### src/rtl/irq_priority_arbiter.sv
// Level-interrupt gateway and priority arbiter with a claim/complete handshake.
// Serves one outstanding interrupt at a time and presents the best eligible source to the core.
module irq_priority_arbiter #(
    parameter int N_SRC  = 8,
    parameter int PRIO_W = 3,
    parameter int ID_W   = 4
) (
    input  logic                      CLK,
    input  logic                      nRST,
    input  logic [N_SRC-1:0]          src_level,
    input  logic [N_SRC-1:0]          src_enable,
    input  logic [N_SRC*PRIO_W-1:0]   src_prio,
    input  logic [PRIO_W-1:0]         threshold,
    input  logic                      claim,
    input  logic                      complete,
    input  logic [ID_W-1:0]           complete_id,
    output logic                      irq,
    output logic [ID_W-1:0]           claim_id,
    output logic [ID_W-1:0]           active_id,
    output logic [N_SRC-1:0]          pending,
    output logic                      cmpl_err
);

    typedef enum logic [1:0] {
        IDLE    = 2'd0,
        REQ     = 2'd1,
        SERVICE = 2'd2
    } state_t;

    state_t              state_reg;
    logic                irq_reg;
    logic [ID_W-1:0]     claim_id_reg;
    logic [ID_W-1:0]     active_id_reg;
    logic [N_SRC-1:0]    pending_reg;
    logic [N_SRC-1:0]    pending_next;
    logic                cmpl_err_reg;

    logic [N_SRC-1:0]    eligible;
    logic [N_SRC-1:0]    set_vec;
    logic [N_SRC-1:0]    clr_vec;
    logic                claim_accept;
    logic [ID_W-1:0]     winner;
    logic [PRIO_W-1:0]   best_prio;

    assign claim_accept = (state_reg == REQ) && claim;

    // The source in service is masked from the gateway so a held level is not delivered twice.
    generate
        for (genvar gi = 0; gi < N_SRC; gi++) begin : g_src
            assign eligible[gi]     = pending_reg[gi] && src_enable[gi] &&
                                      (src_prio[(gi+1)*PRIO_W-1 -: PRIO_W] > threshold);
            assign set_vec[gi]      = src_level[gi] && !pending_reg[gi] &&
                                      (active_id_reg != ID_W'(gi + 1));
            assign clr_vec[gi]      = claim_accept && (claim_id_reg == ID_W'(gi + 1));
            assign pending_next[gi] = (pending_reg[gi] || set_vec[gi]) && !clr_vec[gi];
        end
    endgenerate

    // Ascending scan with a strict compare keeps the lowest ID on priority ties.
    always_comb begin
        winner    = '0;
        best_prio = '0;
        for (int i = 0; i < N_SRC; i++) begin
            if (eligible[i] && (src_prio[i*PRIO_W +: PRIO_W] > best_prio)) begin
                winner    = ID_W'(i + 1);
                best_prio = src_prio[i*PRIO_W +: PRIO_W];
            end
        end
    end

    always_ff @(posedge CLK or negedge nRST) begin
        if (!nRST) begin
            state_reg     <= IDLE;
            irq_reg       <= 1'b0;
            claim_id_reg  <= '0;
            active_id_reg <= '0;
            pending_reg   <= '0;
            cmpl_err_reg  <= 1'b0;
        end else begin
            pending_reg  <= pending_next;
            cmpl_err_reg <= 1'b0;
            case (state_reg)
                IDLE: begin
                    if (complete) begin
                        cmpl_err_reg <= 1'b1;
                    end
                    if (winner != '0) begin
                        state_reg    <= REQ;
                        irq_reg      <= 1'b1;
                        claim_id_reg <= winner;
                    end
                end
                REQ: begin
                    if (complete) begin
                        cmpl_err_reg <= 1'b1;
                    end
                    // The CPU is granted the ID it saw this cycle, even if the winner just changed.
                    if (claim) begin
                        state_reg     <= SERVICE;
                        active_id_reg <= claim_id_reg;
                        irq_reg       <= 1'b0;
                        claim_id_reg  <= '0;
                    end else if (winner == '0) begin
                        state_reg    <= IDLE;
                        irq_reg      <= 1'b0;
                        claim_id_reg <= '0;
                    end else begin
                        claim_id_reg <= winner;
                    end
                end
                SERVICE: begin
                    if (complete) begin
                        if (complete_id == active_id_reg) begin
                            state_reg     <= IDLE;
                            active_id_reg <= '0;
                        end else begin
                            cmpl_err_reg <= 1'b1;
                        end
                    end
                end
                default: begin
                    state_reg <= IDLE;
                end
            endcase
        end
    end

    assign irq       = irq_reg;
    assign claim_id  = claim_id_reg;
    assign active_id = active_id_reg;
    assign pending   = pending_reg;
    assign cmpl_err  = cmpl_err_reg;

endmodule

### config.mk
export PLATFORM = ihp-sg13g2
export DESIGN_NAME = irq_priority_arbiter
export DESIGN_NICKNAME = d
export VERILOG_FILES = /design/src/rtl/irq_priority_arbiter.sv
export SDC_FILE = /design/constraint.sdc
export NUM_CORES = 1
export LEC_CHECK = 0
export BUFFER_PORTS_ARGS = -buffer_cell sg13g2_buf_2
export CAP_MARGIN = 20
export CORE_MARGIN = 24
export CORE_UTILIZATION = 60
export CTS_BUF_LIST = sg13g2_buf_4 sg13g2_buf_8 sg13g2_buf_16
export DETAILED_ROUTE_END_ITERATION = 10
export PLACE_DENSITY_LB_ADDON = 0.05
export SLEW_MARGIN = 5
export SYNTH_ARGS = -nofsm -noshare
export SYNTH_HDL_FRONTEND = slang
export SYNTH_SLANG_ARGS = --single-unit
### constraint.sdc
create_clock -name CLK -period 6.1 [get_ports CLK]
set_input_delay 0 -clock CLK [delete_from_list [all_inputs] [get_ports CLK]]
set_output_delay 0 -clock CLK [all_outputs]
set_load 0.01 [all_outputs]
==> results of run 1 <==
[worst min-delay path, stage by stage]
cell and delay, ns:
buf_2 0.06, o21ai_1 0.05, a22oi_1 0.05
[cells in the final DEF (no fill, tap or decap), types with 4 or more instances in the layout]
cell type      instances
xor2_1                 4
or2_1                  8
nand3_1               20
dlygate4sd3_1          8
buf_4                  5
buf_2                 68
nand4_1                8
inv_1                 31
a221oi_1               9
or4_1                  4
nor2_1                24
nand2_1               35
a21o_1                17
and2_1                16
nor4_1                 4
nor3_1                10
nor2b_1               16
a21oi_1               27
buf_1                  6
nand3b_1               6
a22oi_1               18
dfrbpq_1              20
o21ai_1               39
nand2b_1              13
or3_1                  4
[metrics by stage]
step           worst slack [ns]  util [%]  instance area [um^2]  power, mW
6_report                   3.30      74.6                  4920      0.572
2_1_floorplan              3.76         -                  4140      0.418
5_1_grt                    3.06      74.6                  4920      0.609
3_3_place_gp               3.37      71.6                  4720      0.501
3_5_place_dp               3.28      71.6                  4720      0.508
4_1_cts                    3.35      74.6                  4920      0.570
[cell type report]
cell class	count	area [um^2]	share of cell area, %
multi-input cells	296	2890	58.8
clock buffers	5	72.6	1.47
flip-flops and latches	20	980	19.9
inverters	33	183	3.72
repair buffers	82	791	16.1
[logic make-up after synthesis]
kind of cell | count (synthesis)
and+or+nand+nor | 179
DFF | 20
buffers and inverters | 38
AOI/OAI and AO/OA | 110
xor gates and xnor gates | 4
muxes | 3
[final timing paths]
check / startpoint / to / slack, ns / cells after the start
setup / recovery: pending[0] / claim_id[1] / 3.30 / 15
min in group asynchronous: nRST / irq / 0.03 / 1
hold / removal: src_level[3] / pending[3] / 0.01 / 3
max in group asynchronous: nRST / active_id[3] / 5.76 / 2
hold reg to reg: pending[3] / pending[3] / 0.31 / 2
setup reg to reg: pending[0] / claim_id[1] / 3.30 / 15
[what timing repair did]
| action | in CTS | in global routing |
|---|---|---|
| hold buffers | 8 | 0 |
| gates resized for setup | 0 | 0 |
| hold endpoints to repair | 8 | 0 |
[power breakdown]
part	total, mW	switching [mW]	internal, mW
Sequential	0.269	0.0408	0.228
Combinational	0.244	0.136	0.108
Clock	0.0585	0.0283	0.0301
[layer usage]
layer	up-vias	share of wire, %	global-route usage, %
Metal1	1444	-	-
Metal2	1307	51	21.0
Metal3	122	44	13.5
Metal4	0	4.5	0
Metal5	-	0	0
==> results.md, run 1 <==
* Slowest cell on the critical path: a221oi_1
* Pwr dens at ~120 nW/um^2
* Clk_skew at between 0.004 and 0.005 ns
* RSZ-0062 raised after global routing: false
* Mux share of post-synthesis cell area at between 1 and 1.5%
* CTS clock-pin slew for the worst setup and hold paths at ~0.04 ns
* CTS root buffer: buf_4
* Die area at between 15000 and 20000 um^2
* Drt drc at 0
* CTS tree: built
* Crit path largest cell delay at around 0.28 ns
* Clock Latency Late Sink at around 0.19 ns
* Xor/xnor share of the synthesized area at 1.40%
* Sequential element share of the synthesized area at between 20% and 30%
* Placed insts at 423
* Tmin final at 2.80 ns
* Average cell area after synthesis at 11.7 um^2
* CP Capture Type: register
* Largest family of logic cells by synthesized area: simple AND/OR/NAND/NOR gates
* WL Metal4 at 489 um
* #FFs+latches synth at 20
* FP Rows at 21
* Max frequency at between 0.3 and 0.4 GHz
* WHS at roughly 0.013 ns
* Post-route insts no fill at roughly 440
* Synth Flop Type: dfrbpq_1
* Avg WL per Cell at between 20 and 25 um
* Deepest clock path buffer count at 2
* Biggest area consumer among synthesized cells: dfrbpq_1
* Maxcap violations at 0
* VDD IR max at 2760 uV
* Starting Density at 62.8%
* Die Ht at between 100 and 150 um
* Most common cell in the netlist: o21ai_1
* Setup tns final at 0 ns
* Synth top cells by count: o21ai_1, nand2_1, inv_1
* DRT iter0 DRCs at between 150 and 200
* Number of global-route vias before repair at 2758
* Count of cell types in the netlist at 32
* DR WL Metal3 at 4.75 mm
* # H-tree levels at 2
* Fillers at approximately 330
* Worst Tran Pin Value at about 0.37 ns
* Critical path data required time at 6.17 ns
* Length of routed wiring on Metal2 at 5.54 mm
* Area Growth Syn to Fin at 18.9%
* Critical path class: reg2reg
* Worst slew margin at 85.1%
* Total GRT Usage at about 8.4%
* Crit-path cells: and2_1, nand2_1, or4_1, a221oi_1, or3_1, nand3_1, a22oi_1, o21ai_1, a221oi_1, nand2b_1, o21ai_1, nand3b_1, nor2_2, nand4_1, nand3_1
* Critical Path Source Type: register
* Detail Route Antenna Nets at 0
* Worst-path maximum fanout at 7
* Drt pass-1 iters at 4
* GP Congestion at roughly 0.55
* CP top delay family: simple AND/OR/NAND/NOR gates
* Critical path arrival at about 2.9 ns
* # IOs at 69
* Hold WC Path Type: in2reg
* Run status: finished, final reports clean
* CP Buf/Inv Count at 0
* Layout cell share with drive strength beyond 1 at between 10% and 20%
* Final hold vios at 0
* N_diodes at 0
* Synth area leaders: dfrbpq_1, o21ai_1, nand2_1, a21oi_1, a21o_1
* Yosys warnings at 1
* Simple-Gate Fraction of Synth Area at 39.6%
* Port Buffers at 68
* Largest net degree at the start of global routing at 9
* Vias per cell at around 6.6
* Count of final setup violators at 0
* Clock Sinks at 20
* Tap Cells at 0
* Share of the synthesized area in the top cell type at about a quarter
* Max Slew Vio Count at 0
* Detail Placement HPWL at 9.00 mm
* CTS buffer count at 5
* Global-route wire length before repair at ~17 mm
* Flip-flop count of the largest register after layout at 8
* Initial antenna violation count at 0
* Layout Nets at 489
* Core Footprint at roughly 6600 um^2
* Synthesized area at between 4000 and 5000 um^2
* Drt total wl at roughly 11 mm
* Max-fanout violation count at 0
* Synth Net Count at slightly above 400
* Post-Synthesis Cells at about 350
* Via count at ~2900
* Post-synthesis compound-gate area fraction at between 20% and 30%
* Total gr overflow at 0
* Die Wd at 131 um
* Setup bufs post-CTS at 0
* Fin crit share at 45.9%
* Leakage dissipation at between 100 and 150 nW
No activity file was read; power rests on OpenSTA's default activity.
==> inputs of run 2 (changes only) <==
--- a/config.mk
+++ b/config.mk
@@ -8,7 +8,7 @@
 export BUFFER_PORTS_ARGS = -buffer_cell sg13g2_buf_2
 export CAP_MARGIN = 20
 export CORE_MARGIN = 24
-export CORE_UTILIZATION = 60
+export CORE_UTILIZATION = 56
 export CTS_BUF_LIST = sg13g2_buf_4 sg13g2_buf_8 sg13g2_buf_16
 export DETAILED_ROUTE_END_ITERATION = 10
 export PLACE_DENSITY_LB_ADDON = 0.05
==> constraint.sdc (replaced) <==
create_clock -name CLK -period 2.9 [get_ports CLK]
set_input_delay 0 -clock CLK [delete_from_list [all_inputs] [get_ports CLK]]
set_output_delay 0 -clock CLK [all_outputs]
set_load 0.01 [all_outputs]
==> run 2 against run 1 <==
  * Cell count increased by 2.1%
  * Sequential share of layout area decreased by 0.23 points
  * Critical path depth increased by 1
  * Non-clock buffer count increased by 9
  * Global-route usage about the same
  * Combinational power increased by 120%
  * Critical path type unchanged
  * Largest power group unchanged
==> results.md, run 2 (synthesis results as in run 1) <==
* # IOs at just under 70
* Crit Reg-Reg Startpoint: pending[0]
* N_diodes at 0
* VDD IR max at ~3500 uV
* Vias per cell at ~6.5
* Final Core Density at 69.7%
* Critical path class: reg2reg
* # H-tree levels at 2
* Most frequent cells in the layout: buf_2, o21ai_1, nand2_1
* Worst Tran Pin Value at a little under 0.3 ns
* Die area at ~18000 um^2
* CTS clock-pin slew for the worst setup and hold paths at around 0.040 ns
* Leakage dissipation at approximately 160 nW
* Area Growth Syn to Fin at 20.3%
* Hold WC Path Type: in2reg
* Crit-path cells: and2_1, nand2_1, or4_1, a221oi_1, buf_2, or3_1, nand3_1, a22oi_1, o21ai_1, a221oi_1, nand2b_1, o21ai_1, a221oi_1, nand2b_2, a22oi_1, o21ai_1
* Most Used Layer, Global Route: Metal2
* Critical path arrival at ~2.7 ns
* Metal4 Use GR at 0.0521%
* DRT iter0 DRCs at 236
* Crit path largest cell delay at approximately 0.23 ns
* Number of global-route vias before repair at about 2800
* Total GRT Usage at between 8 and 9%
* Drt pass-1 iters at 4
* Tmin final at 2.67 ns
* Die Wd at 134 um
* Fin crit share at between 90 and 100%
* Min-Delay Startpoint: src_level[1]
* Largest net degree at the start of global routing at 9
* Core Footprint at 7150 um^2
* Layout Nets at between 400 and 500
* Final hold vios at 0
* Detail Placement HPWL at roughly 9.1 mm
* Clock Latency Late Sink at roughly 0.19 ns
* Via count at around 2900
* Initial antenna violation count at 0
* Deepest clock path buffer count at 2
* Post-cts sizing count at 0
* Port Buffers at slightly below 70
* Worst Setup SP: pending[0]
* CTS buffer count at 5
* Most common cell after layout, fill and taps aside: buf_2
* Layout cell share with drive strength beyond 1 at 18.7%
* Detail Route Antenna Nets at 0
* Worst slew margin at between 80% and 90%
* Setup tns final at 0 ns
* Fillers at around 410
* Worst-path maximum fanout at 8
* Slowest cell on the critical path: a221oi_1
* Placed insts at 427
* Clk_skew at a little under 0.006 ns
* Critical path data required time at 2.97 ns
* Global-route wire length before repair at about 17 mm
* Flip-flop count of the largest register after layout at 8
* Max Slew Vio Count at 0
* Maxcap violations at 0
* Die Ht at roughly 130 um
* Max-fanout violation count at 0
* CTS root buffer: buf_4
* Metal2 Track Usage GR at a little over a fifth
* Avg WL per Cell at between 20 and 25 um
* Tap Cells at 0
* Drt total wl at between 10 and 15 mm
* Run status: finished, final reports clean
* GP Congestion at between 0.5 and 0.6
* Max frequency at 0.374 GHz
* Post-route insts no fill at ~450
* Starting Density at approximately 58%
* Total gr overflow at 0
* Count of final setup violators at 0
* CTS tree: built
* Critical Path Source Type: register
* Metal3 Track Usage GR at 13.3%
* CP Capture Type: register
* FP Rows at 22
* Drt drc at 0
* Pwr dens at between 200 and 250 nW/um^2
* Clock Sinks at 20
==> run 2: cell types whose count changed in the layout (fill, tap and decap cells not counted) <==
cell | before | now
buf_1 | 6 | 15
buf_2 | 68 | 69
dlygate4sd3_1 | 8 | 7
==> run 2: timing repair <==
item,4_1_cts,5_1_grt
endpoints found under the setup margin,0,6
setup buffers,0,6
hold endpoints to repair,7,0
hold buffers,7,0
==> run 2: layer usage <==
metal   up-vias  part of all wire (%)  routed length, um
Metal1     1464                     -                  -
Metal2     1310                    51               5530
Metal3      100                    45               4870
Metal4        0                   4.5                491
Metal5        -                     0                  0
==> run 2: worst paths after layout <==
kind / endpoint / cells past startpoint / slack, ns
setup / recovery: claim_id[2] / 16 / 0.23
min in group asynchronous: cmpl_err / 1 / 0.05
max in group asynchronous: pending[4] / 2 / 2.55
hold reg to reg: pending[3] / 2 / 0.31
hold / removal: pending[1] / 3 / 0.008
setup reg to reg: claim_id[2] / 16 / 0.23
==> run 2: worst max-delay path: cells and delay by family (launching register included) <==
| kind | cells | cell delay [ns] |
|---|---|---|
| buf+inv | 1 | 0.13 |
| simple gates | 7 | 0.97 |
| compound gates | 8 | 1.24 |
| flops | 1 | 0.21 |
==> run 2: through the flow <==
step	worst slack (ns)	area, um^2	hold slack (ns)	power, mW
floorplan	0.558	4140	0.0865	0.879
global placement	0.384	4750	0.155	1.06
detailed placement	0.195	4750	0.158	1.07
CTS	0.123	4930	0.00570	1.20
global route	-0.0185	4980	0.0185	1.29
finish	0.227	4980	0.00769	1.21
==> run 2: layout make-up <==
type | count | area, um^2 | share of cell area, %
inverter | 33 | 183 | 3.68
sequential | 20 | 980 | 19.7
clock buffer | 5 | 72.6 | 1.46
timing repair buffer | 91 | 849 | 17.1
multi-input combinational | 296 | 2890 | 58.1
==> run 2: power by group <==
part           internal (mW)  switching (mW)
logic                  0.235           0.291
clock network         0.0633          0.0578
registers              0.480          0.0827
